===== src/rtl/multibyte_add_seq.sv =====
// Sequential multi-byte adder: consumes little-endian byte pairs one per handshake,
// chains the carry through an 8-bit add and streams result bytes out with final carry/overflow.
module multibyte_add_seq #(
  parameter int NBYTES = 4
) (
  input  logic       iClk,
  input  logic       iRst,
  input  logic       iStart,
  input  logic       iCin,
  input  logic [7:0] iData_a,
  input  logic [7:0] iData_b,
  input  logic       iValid,
  output logic       oReady,
  output logic [7:0] oData,
  output logic       oValid,
  input  logic       iReady,
  output logic       oCarry,
  output logic       oOverflow,
  output logic       oBusy,
  output logic       oDone
);

  localparam int CNT_W = (NBYTES > 1) ? $clog2(NBYTES) : 1;
  localparam logic [CNT_W-1:0] LAST_IDX = CNT_W'(NBYTES - 1);

  typedef enum logic [1:0] {
    IDLE = 2'd0,
    RUN  = 2'd1,
    DONE = 2'd2
  } state_t;

  state_t           state;
  state_t           stateNext;
  logic             carryReg;
  logic [CNT_W-1:0] byteCnt;
  logic [8:0]       sum;
  logic             accept;
  logic             lastAccept;
  logic             drain;

  assign sum        = {1'b0, iData_a} + {1'b0, iData_b} + {8'd0, carryReg};
  assign accept     = iValid && oReady;
  assign lastAccept = accept && (byteCnt == LAST_IDX);
  assign drain      = oValid && iReady;

  // NOTE: reset is sampled inside the clocked block, so it only acts on a rising edge.
  always_ff @(posedge iClk) begin
    if (iRst) state <= IDLE;
    else      state <= stateNext;
  end

  always_comb begin
    stateNext = state;
    unique case (state)
      IDLE:    if (iStart)     stateNext = RUN;
      RUN:     if (lastAccept) stateNext = DONE;
      DONE:    if (drain)      stateNext = IDLE;
      default: stateNext = IDLE;
    endcase
  end

  // The single-entry output register may be refilled in the same cycle it drains.
  always_comb begin
    oReady = (state == RUN) && (!oValid || iReady);
    oBusy  = (state != IDLE);
  end

  // NOTE: every register here uses <= so all updates see the pre-edge values.
  always_ff @(posedge iClk) begin
    if (iRst) begin
      carryReg  <= 1'b0;
      byteCnt   <= '0;
      oData     <= 8'd0;
      oValid    <= 1'b0;
      oCarry    <= 1'b0;
      oOverflow <= 1'b0;
      oDone     <= 1'b0;
    end else begin
      if (state == IDLE && iStart) begin
        carryReg  <= iCin;
        byteCnt   <= '0;
        oCarry    <= 1'b0;
        oOverflow <= 1'b0;
      end

      if (accept) begin
        oData    <= sum[7:0];
        oValid   <= 1'b1;
        carryReg <= sum[8];
        byteCnt  <= byteCnt + CNT_W'(1);
        if (lastAccept) begin
          oCarry    <= sum[8];
          oOverflow <= (iData_a[7] == iData_b[7]) && (sum[7] != iData_a[7]);
        end
      end else if (drain) begin
        oValid <= 1'b0;
      end

      // Completion is flagged once the final result byte has left the output register.
      oDone <= (state == DONE) && drain;
    end
  end

endmodule


===== config.mk =====
export PLATFORM = asap7
export DESIGN_NAME = multibyte_add_seq
export DESIGN_NICKNAME = d
export VERILOG_FILES = /design/src/rtl/multibyte_add_seq.sv
export SDC_FILE = /design/constraint.sdc
export NUM_CORES = 1
export LEC_CHECK = 0
export BUFFER_PORTS_ARGS = -buffer_cell BUFx2_ASAP7_75t_R
export CAP_MARGIN = 5
export CORE_MARGIN = 1
export CORE_UTILIZATION = 25
export CORNER = TC
export DETAILED_ROUTE_END_ITERATION = 6
export PLACE_DENSITY = 0.5
export SETUP_SLACK_MARGIN = 30.0
export SLEW_MARGIN = 40
export SYNTH_ARGS = -nofsm -noshare
export SYNTH_HDL_FRONTEND = slang
export SYNTH_SLANG_ARGS = --single-unit

===== constraint.sdc =====
# times in ps, capacitances in fF
create_clock -name iClk -period 460 [get_ports iClk]
set_input_delay 46 -clock iClk [delete_from_list [all_inputs] [get_ports iClk]]
set_output_delay 46 -clock iClk [all_outputs]
set_load 2 [all_outputs]

==> metrics.txt, run 1 <==
filler cell count=313; Arrival @ worst endpoint=395 ps; average footprint of a synthesized cell=0.1281 µm²; count of pins over their slew limit=0; Total Power Consumption=0.0001046 W; clock root buffer master=BUFx2; start point of the critical path=carryReg$_SDFFE_PP0P_; number of cells traversed by the worst hold path=2; Syn-to-layout area delta=25.84%; RSZ-0062 raised after global routing=false; worst setup slack after layout=111.1 ps; Avg WL per Cell=1.445 µm; CTS tree=done; pin count of the biggest net entering global routing=16; standard cell core area=62.58 µm²; crit path launch type=flip-flop; share of flip-flops with an asynchronous set or reset=0%; top cell types by occurrence after synthesis=23 x INVx1, 17 x DFFHQNx1, 13 x OA211x2; crit end category=flip-flop; number of clock sinks=17; static leakage power=15.96 nW; starting density of the core=25.79%; count of vias placed by the detailed router=1196; I/O Buffers=35; die span in y=10.03 µm; total of flip-flops plus latches after synthesis=17; data required time of the worst path=506 ps; Post-Syn Instances=126; number of maximum-capacitance constraint violations=0; DRC Markers=0; most frequently used flop master after synthesis=DFFHQNx1; fraction of layout cells with a size suffix above 1=52.47%; I/O pin cnt=36; reg-to-reg slack, setup=111 ps; Initial DRC Count=25; deepest level of the CTS H-tree=1; launch point of the worst hold path=iRst; top achievable clock speed=2866 MHz; antenna diode instance count=0; maximum fanout along the worst path=2; post-CTS setup repair buffer count=0; Hold Violations, Final=0; # nets final=188; Fin Clk Skew=3.168 ps; depth of the worst register-to-register path=11; RD Place Congestion=0.4892; category of the critical setup timing path=flip-flop to flip-flop; startpoint of the worst register-to-register path=carryReg$_SDFFE_PP0P_; total global routing track utilization=4.001%; power density over cell area=5149 nW/µm²; number of distinct library cells after synthesis=31; total cell area at the placement stage=20.02 µm²; leading cell type by number of instances after synthesis=INVx1; number of global-route vias before repair=1182; Layout Cell Area excl Fill=20.31 µm²; Longest Clk Path Bufs=2; clock insertion delay at the later pin of the skew report=45 ps; drt total wl=318 µm; end-of-flow core utilization=32.46%; min Tclk post-route=348.9 ps; number of standard-cell rows in the floorplan=29; Post-CTS Hold Fix Bufs=0; floorplan die width=10.03 µm; Worst Hold Class=input pin to flip-flop; number of setup violations in the final report=0; reg-to-reg endpoint=carryReg$_SDFFE_PP0P_; remaining global-route overflow=0; count of TritonRoute iterations in the first routing pass=4; area share of the largest cell type after synthesis=30.71%; post-route antenna net violation count=0; status=completed; detailed placement HPWL=259.8 µm; combined area of all synthesized cells=16.14 µm²; top cells by area in the synthesized netlist=DFFHQNx1 31%, OA211x2 9.4%, INVx1 6.2%; detail-routed via count per cell=5.436; largest voltage drop on the vdd net=0.8241 mV; Worst-path clk slew=31 ps; cell type with the highest aggregate area in the netlist=DFFHQNx1; pre-CTS setup slack=109.7 ps; Post-Route Setup TNS=0 ps; Synthesized Nets=151; count of warnings emitted by yosys=1; Worst-Margin Slew=93.61 ps; final worst-path cycle share=75.84%; area enclosed by the die boundary=100.7 µm²; normalized max-slew margin=70.75%; fraction of the yosys area taken by sequential cells=30.71%; TritonCTS buffer count=3; wire length of the first global-routing pass=515 µm; post-CTS resize count=0; Worst Hold Endpoint=oCarry$_SDFF_PP0_
==> power breakdown <==
group	switching [W]	leakage, nW	total, W	internal (W)
combinational	0.0000157	11.9	0.0000336	0.0000178
sequential	0.00000128	3.78	0.0000476	0.0000463
clock	0.0000145	0.273	0.0000234	0.00000889
==> state kept, by name, indices dropped and copies added (netlist names) <==
signal,flops
oData,8
byteCnt,2
state,2
carryReg,1
oCarry,1
oDone,1
oOverflow,1
oValid,1
==> routing by layer <==
layer / wire length, µm / vias up / global-route usage, %
M4: 34 / 19 / 1.878
M6: 0 / 0 / 0
M2: 130 / 614 / 8.756
M5: 15 / 0 / 1.574
M3: 138 / 71 / 7.385
M1: - / 492 / -
M7: 0 / - / 0
==> cell families (layout without fill, tap and decap cells) <==
kind of cell / after synthesis / in the layout / share of synthesized area (%)
xor gates and xnor gates: 9 / 9 / 8.943
DFF: 17 / 17 / 30.71
buffers and inverters: 27 / 63 / 8.853
AOI/OAI and AO/OA: 34 / 34 / 24.39
adders and majority gates: 8 / 8 / 7.859
and+or+nand+nor: 31 / 31 / 19.24
==> placed cells by master (no fill, tap or decap) <==
| cell type | count |
|---|---|
| AO21x1 | 6 |
| OA211x2 | 13 |
| AOI21x1 | 2 |
| XOR2x2 | 3 |
| XNOR2x2 | 6 |
| AOI211x1 | 1 |
| NAND2x1 | 6 |
| BUFx2 | 39 |
| OA31x2 | 1 |
| FAx1 | 3 |
| OAI21x1 | 2 |
| NAND2x2 | 1 |
| NOR2x1 | 3 |
| INVx1 | 23 |
| AO221x1 | 2 |
| OA21x2 | 6 |
| DFFHQNx1 | 17 |
| AND3x2 | 1 |
| INVx2 | 1 |
| OR2x2 | 3 |
| NOR3x1 | 2 |
| AND5x1 | 1 |
| AO32x2 | 1 |
| AND2x4 | 1 |
| AND3x1 | 2 |
| AND2x2 | 4 |
| OR3x1 | 5 |
| NAND3x1 | 1 |
| MAJx2 | 5 |
| AND4x1 | 1 |
==> metrics by stage <==
step | hold WS, ps | std cells
after floorplan | 40.71 | 126
after global placement | 66.35 | 216
after detailed placement | 67.38 | 216
after CTS | 13.03 | 220
after global routing | 11.94 | 220
final | 12.70 | 220
==> critical path, cell delays in order (launching register included) <==
cell and delay [ps]:
DFFHQNx1 58, INVx1 15, FAx1 36, INVx1 15, MAJx2 30, OA21x2 27
FAx1 28, INVx1 14, MAJx2 29, AO221x1 28, OA211x2 38, OA211x2 33
==> cell type report <==
| type | count | area, µm² | share of cell area, % |
|---|---|---|---|
| multi-input cells | 82 | 9.754 | 48.03 |
| inverters | 24 | 1.064 | 5.240 |
| repair buffers | 35 | 2.552 | 12.56 |
| flip-flops and latches | 17 | 4.957 | 24.41 |
| clock buffers | 4 | 0.2916 | 1.436 |
| well taps | 58 | 1.691 | 8.327 |
==> worst max-delay path by stage <==
| stage | endpoint | cells past startpoint | slack (ps) |
|---|---|---|---|
| 2_1_floorplan | carryReg$_SDFFE_PP0P_ | 11 | 124 |
| 6_report | carryReg$_SDFFE_PP0P_ | 11 | 111 |
| 5_1_grt | carryReg$_SDFFE_PP0P_ | 11 | 98 |
| 3_3_place_gp | carryReg$_SDFFE_PP0P_ | 11 | 111 |
| 3_5_place_dp | carryReg$_SDFFE_PP0P_ | 11 | 110 |
| 4_1_cts | carryReg$_SDFFE_PP0P_ | 11 | 110 |
Note: power is estimated with default switching activity, not from simulation.
==> run 2: changes to the inputs <==
--- a/config.mk
+++ b/config.mk
@@ -11,7 +11,7 @@
 export CORE_UTILIZATION = 25
 export CORNER = TC
 export DETAILED_ROUTE_END_ITERATION = 6
-export PLACE_DENSITY = 0.5
+export PLACE_DENSITY = 0.51
 export SETUP_SLACK_MARGIN = 30.0
 export SLEW_MARGIN = 40
 export SYNTH_ARGS = -nofsm -noshare
==> constraint.sdc (replaced) <==
# times in ps, capacitances in fF
create_clock -name iClk -period 304 [get_ports iClk]
set_input_delay 30.4 -clock iClk [delete_from_list [all_inputs] [get_ports iClk]]
set_output_delay 30.4 -clock iClk [all_outputs]
set_load 2 [all_outputs]
==> run 2 against run 1 <==
The flow now finishes with violations (negative setup slack). Core utilization rose by 1.2 points. Critical path type unchanged. Sequential share of layout area fell by 0.85 points. Die area did not move. Clock skew rose by 1.1 ps. Worst hold slack got worse by 5.2 ps. First-iteration DRC count fell by 52%. Largest cell class unchanged. Via count rose by 1.4%. Combinational power rose by 62%. Total power rose by 65%. Non-clock buffer count rose by 7. Largest power group unchanged.
==> metrics.txt, run 2 (synthesis results as in run 1) <==
status=finished, violations left; failing checks=negative setup slack; final worst-path cycle share=110.1% (+34 points); floorplan die width=10.03 µm (unchanged); list of cells traversed by the critical path=INVx1 > FAx1 > INVx1 > MAJx2 > OA21x2 > FAx1 > INVx1 > MAJx2 > AO221x1 > OA211x2 > OA211x2; static leakage power=16.93 nW (+6.1%); GRT Max-Usage Layer=M2; Avg WL per Cell=1.449 µm (+0.27%); Initial DRC Count=12 (-52%); Fin Clk Skew=4.242 ps (+1.075 ps); detail-routed via count per cell=5.344 (-1.7%); register cell area after layout=4.957 µm² (unchanged); post-route antenna net violation count=0 (unchanged); data required time of the worst path=352 ps (-154 ps); GR Util M2=8.339% (-0.42 points); count of pins over their slew limit=0 (unchanged); number of maximum-capacitance constraint violations=0 (unchanged); pin count of the biggest net entering global routing=16 (unchanged); Layout Cell Area excl Fill=21.04 µm² (+3.6%); wire length of the first global-routing pass=538 µm (+4.5%); crit path launch type=flip-flop; Worst-Margin Slew=91.44 ps (-2.176 ps); Longest Clk Path Bufs=2 (unchanged); fraction of layout cells with a size suffix above 1=54.44% (+2.0 points); antenna diode instance count=0 (unchanged); critical path's largest stage delay=59 ps (about the same); worst-path cell with the longest stage delay=DFFHQNx1; remaining global-route overflow=0 (unchanged); RD Place Congestion=0.4836 (-1.1%); cell seen most often among critical-path stages=INVx1; die span in y=10.03 µm (unchanged); most common cell after layout, fill and taps aside=BUFx2; Worst-path clk slew=34 ps (+3 ps); count of TritonRoute iterations in the first routing pass=2 (-2); power density over cell area=8206 nW/µm² (+59%); maximum fanout along the worst path=2 (unchanged); clock root buffer master=BUFx2; max FFs per register=8 (unchanged); post-CTS resize count=0 (unchanged); top achievable clock speed=2987 MHz (+4.2%); total global routing track utilization=4.150% (+0.15 points); DRC Markers=0 (unchanged); end-of-flow core utilization=33.62% (+1.2 points); # nets final=195 (+3.7%); worst setup slack after layout=-30.79 ps (-141.9 ps); drt total wl=329 µm (+3.5%); Worst Hold Class=input pin to flip-flop; deepest level of the CTS H-tree=1 (unchanged); normalized max-slew margin=71.43% (+0.68 points); commonest cells after routing, fill and taps aside=39 x BUFx2, 23 x INVx1, 17 x DFFHQNx1, 13 x OA211x2; number of setup violations in the final report=4 (+4); category of the critical setup timing path=flip-flop to flip-flop; largest voltage drop on the vdd net=1.413 mV (+71%); detailed placement HPWL=266 µm (+2.4%); reg-to-reg slack, setup=-31 ps (-142 ps); most flop-heavy register=oData; Regs by FF count=oData: 8 flops, byteCnt: 2 flops, state: 2 flops; M4 usage in global routing=2.327% (+0.45 points); total cell area at the placement stage=20.28 µm² (+1.3%); multi-input gate area in the final layout=9.754 µm² (unchanged); routing usage on M3=8.171% (+0.79 points); standard cell core area=62.58 µm² (unchanged); number of global-route vias before repair=1267 (+7.2%); CTS tree=done; I/O pin cnt=36 (unchanged); area enclosed by the die boundary=100.7 µm² (unchanged); Hold Violations, Final=0 (unchanged); min Tclk post-route=334.8 ps (-14.09 ps); number of standard-cell rows in the floorplan=29 (unchanged); Syn-to-layout area delta=30.35%; starting density of the core=25.79% (unchanged); clock insertion delay at the later pin of the skew report=46 ps (about the same); crit end category=flip-flop; TritonCTS buffer count=3 (unchanged); count of vias placed by the detailed router=1213 (+1.4%); filler cell count=324 (+3.5%); I/O Buffers=35 (unchanged); Arrival @ worst endpoint=383 ps (-12 ps); RSZ-0062 raised after global routing=true; number of clock sinks=17 (unchanged)
-- run 2: cell count changes in the layout (fill, tap and decap cells not counted), sizes merged --
cell,before,now
BUF,39,46
-- run 2: metrics by stage --
step	TNS (ps)	total power [W]	instances	hold slack (ps)	worst slack [ps]
2_1_floorplan	-76.97	0.0001128	126	25.11	-30.41
5_1_grt	-108.2	0.0001777	227	5.874	-39.14
3_5_place_dp	-70.94	0.0001277	219	50.59	-28.54
6_report	-74.52	0.0001726	227	7.484	-30.79
4_1_cts	-72.75	0.0001733	226	6.752	-30.24
3_3_place_gp	-69.38	0.0001272	219	50.68	-28.11
-- run 2: repair_timing --
item,in CTS,in global routing
hold endpoints to repair,2,0
cloned,0,0
hold buffers,1,0
setup buffers,2,1
pin swaps,2,4
setup endpoints to repair,5,6
-- run 2: worst paths after layout --
path | start | endpoint | cells past startpoint
max | carryReg$_SDFFE_PP0P_ | carryReg$_SDFFE_PP0P_ | 11
min | iReady | oDone$_SDFF_PP0_ | 2
max reg2reg | carryReg$_SDFFE_PP0P_ | carryReg$_SDFFE_PP0P_ | 11
min reg2reg | oCarry$_SDFF_PP0_ | oCarry$_SDFF_PP0_ | 2
-- run 2: area by class of cell --
class / count / area share, %
inverter: 24 / 5.059
clock buffer: 4 / 2.010
multi-input combinational: 82 / 46.36
sequential: 17 / 23.56
timing repair buffer: 42 / 14.97
tap: 58 / 8.039
-- run 2: metal layers --
metal / routed length, µm / vias up / part of all wire [%]
M1: - / 507 / -
M2: 130 / 626 / 40
M3: 149 / 61 / 45
M4: 36 / 19 / 11
M5: 13 / 0 / 4.0
M6: 0 / 0 / 0
M7: 0 / - / 0
-- run 2: power breakdown --
group | switching, W | internal (W)
clock network | 0.0000224 | 0.0000239
logic | 0.0000245 | 0.0000298
registers | 0.00000196 | 0.0000701
total | 0.0000489 | 0.000124
-- run 2: critical path, delay by kind of cell, from the launching register on --
family	cells	cell delay, ps
AO/OA/AOI/OAI	4	125
adder cells (fa/ha/maj)	4	111
buffers and inverters	3	42
flip-flops	1	59
==> run 3: changes to the inputs <==
--- a/config.mk
+++ b/config.mk
@@ -7,11 +7,13 @@
 export LEC_CHECK = 0
 export BUFFER_PORTS_ARGS = -buffer_cell BUFx2_ASAP7_75t_R
 export CAP_MARGIN = 5
+export CELL_PAD_IN_SITES_DETAIL_PLACEMENT = 2
+export CELL_PAD_IN_SITES_GLOBAL_PLACEMENT = 2
 export CORE_MARGIN = 1
 export CORE_UTILIZATION = 25
 export CORNER = TC
 export DETAILED_ROUTE_END_ITERATION = 6
-export PLACE_DENSITY = 0.51
+export PLACE_DENSITY = 0.71
 export SETUP_SLACK_MARGIN = 30.0
 export SLEW_MARGIN = 40
 export SYNTH_ARGS = -nofsm -noshare
==> run 3 against run 2 <==
The run still ends with negative setup slack unresolved. Clock power fell by 0.9%. Fmax is 0.83% lower. Core utilization fell by 0.42 points. Design area fell by 1.2%. Setup slack lost 2.8 ps. Combinational power fell by 1%. Sequential cell count did not move. Register-to-register slack worse by 3 ps. Sequential share of layout area grew 0.30 points. Clock skew shrank 0.70 ps.
==> metrics.txt, run 3 (synthesis results as in run 1) <==
I/O pin cnt=36 (unchanged); final non-filler cell total=224 (-1.3%); # nets final=192 (-1.5%); fraction of layout cells with a size suffix above 1=53.61% (-0.82 points); Arrival @ worst endpoint=384 ps (about the same); M4 layer wire length in the routed design=24 µm (-33%); pre-CTS setup slack=-34.42 ps (-5.871 ps); detailed placement HPWL=315.9 µm (+19%); pin count of the biggest net entering global routing=16 (unchanged); Fin Clk Skew=3.542 ps (-0.7007 ps); Avg WL per Cell=1.665 µm (+15%); Worst-path clk slew=32 ps (about the same); deepest level of the CTS H-tree=1 (unchanged); CTS tree=done; count of TritonRoute iterations in the first routing pass=3 (+1); status=finished, violations left; number of cells traversed by the worst hold path=2 (unchanged); min Tclk post-route=337.6 ps (+2.788 ps); depth of the worst register-to-register path=11 (unchanged); static leakage power=16.60 nW (-2.0%); largest voltage drop on the vdd net=1.417 mV (+0.28%); crit path launch type=flip-flop; category of the critical setup timing path=flip-flop to flip-flop; startpoint of the worst register-to-register path=carryReg$_SDFFE_PP0P_; Worst Hold Endpoint=oDone$_SDFF_PP0_; Syn-to-layout area delta=28.73%; RSZ-0062 raised after global routing=true; M3 layer wire length in the routed design=185 µm (+24%); clock root buffer master=BUFx2; normalized max-slew margin=69.37% (-2.1 points); most common cell after layout, fill and taps aside=BUFx2; Longest Clk Path Bufs=2 (unchanged); I/O Buffers=35 (unchanged); Regs by FF count=oData: 8 flops, byteCnt: 2 flops, state: 2 flops; die span in y=10.03 µm (unchanged); number of maximum-capacitance constraint violations=0 (unchanged); data required time of the worst path=351 ps (-2 ps); floorplan die width=10.03 µm (unchanged); most flop-heavy register=oData; reg-to-reg endpoint=carryReg$_SDFFE_PP0P_; Layout Cell Area excl Fill=20.78 µm² (-1.2%); wire length of the first global-routing pass=611 µm (+14%); count of pins over their slew limit=0 (unchanged); launch point of the worst hold path=iReady; Initial DRC Count=15 (+3); number of clock sinks=17 (unchanged); reg-to-reg slack, setup=-34 ps (-3 ps); Hold Violations, Final=0 (unchanged); cell total after placement=219 (unchanged); number of global-route vias before repair=1327 (+4.7%); power density over cell area=8253 nW/µm² (+0.57%); worst setup slack after layout=-33.58 ps (-2.788 ps); total cell area at the placement stage=20.28 µm² (unchanged); filler cell count=385 (+19%); DRC Markers=0 (unchanged); maximum fanout along the worst path=2 (unchanged); starting density of the core=25.79% (unchanged); standard cell core area=62.58 µm² (unchanged); number of setup violations in the final report=3 (-1); final worst-path cycle share=111.0% (+0.92 points); TritonCTS buffer count=3 (unchanged); crit end category=flip-flop; drt total wl=373 µm (+13%); Worst Hold Class=input pin to flip-flop; failing checks=negative setup slack; post-CTS resize count=0 (unchanged); Post-Route Setup TNS=-80.66 ps (-6.139 ps); post-route antenna net violation count=0 (unchanged); max FFs per register=8 (unchanged); number of standard-cell rows in the floorplan=29 (unchanged); M2 routed wirelength after detailed routing=147 µm (+13%); detail-routed via count per cell=5.357 (+0.25%); RD Place Congestion=0.4851 (+0.31%); top achievable clock speed=2962 MHz (-0.83%); total global routing track utilization=4.752% (+0.60 points); antenna diode instance count=0 (unchanged); count of vias placed by the detailed router=1200 (-1.1%); remaining global-route overflow=0 (unchanged); clock insertion delay at the later pin of the skew report=45 ps (about the same); Worst-Margin Slew=98.00 ps (+6.566 ps); commonest cells after routing, fill and taps aside=39 x BUFx2, 23 x INVx1, 17 x DFFHQNx1, 13 x OA211x2; area enclosed by the die boundary=100.7 µm² (unchanged)
[run 3: where the power goes]
group / internal [W] / total, W / switching [W]
clock: 0.0000239 / 0.0000460 / 0.0000220
sequential: 0.0000701 / 0.0000721 / 0.00000199
combinational: 0.0000284 / 0.0000535 / 0.0000250
[run 3: worst max-delay path by stage]
stage	depth (start not counted)	start	slack [ps]	to
global route	11	carryReg$_SDFFE_PP0P_	-46	carryReg$_SDFFE_PP0P_
detailed placement	11	carryReg$_SDFFE_PP0P_	-34	carryReg$_SDFFE_PP0P_
CTS	11	carryReg$_SDFFE_PP0P_	-35	carryReg$_SDFFE_PP0P_
finish	11	carryReg$_SDFFE_PP0P_	-34	carryReg$_SDFFE_PP0P_
floorplan	11	carryReg$_SDFFE_PP0P_	-30	carryReg$_SDFFE_PP0P_
global placement	11	carryReg$_SDFFE_PP0P_	-29	carryReg$_SDFFE_PP0P_
[run 3: per-layer routing]
metal  GRT usage, %  part of all wire, %  vias up
M7                0                    0        -
M6                0                    0        0
M5            1.532                  4.3        0
M4            2.041                  6.4       16
M3            10.06                   50       42
M2            9.362                   39      642
M1                -                    -      500
[run 3: layout make-up]
cell class / count / area (µm²) / share of cell area (%)
clock buffer: 4 / 0.4228 / 2.035
inverter: 24 / 1.064 / 5.123
multi-input combinational: 82 / 9.754 / 46.95
sequential: 17 / 4.957 / 23.86
tap: 58 / 1.691 / 8.140
timing repair buffer: 39 / 2.887 / 13.89
[run 3: stage by stage]
step	util, %	power, W	hold slack (ps)
final	33.20	0.0001715	10.45
after global routing	33.20	0.0001769	9.473
after CTS	33.20	0.0001725	10.41
after detailed placement	32.41	0.0001286	52.14
after global placement	32.41	0.0001273	51.46
after floorplan	-	0.0001128	25.11
[run 3: repair_timing]
| item | CTS | global route |
|---|---|---|
| hold endpoints to repair | 2 | 0 |
| setup buffers | 0 | 0 |
| endpoints found under the setup margin | 5 | 6 |
| pin swaps | 1 | 3 |
| hold buffers | 1 | 0 |
| cloned | 0 | 0 |
[run 3: worst max-delay path, cell delays in order, from the launching register on]
cell      delay (ps)
DFFHQNx1          58
INVx1             14
FAx1              27
INVx1             13
MAJx2             29
OA21x2            27
FAx1              27
INVx1             14
MAJx2             29
AO221x1           29
OA211x2           38
OA211x2           32
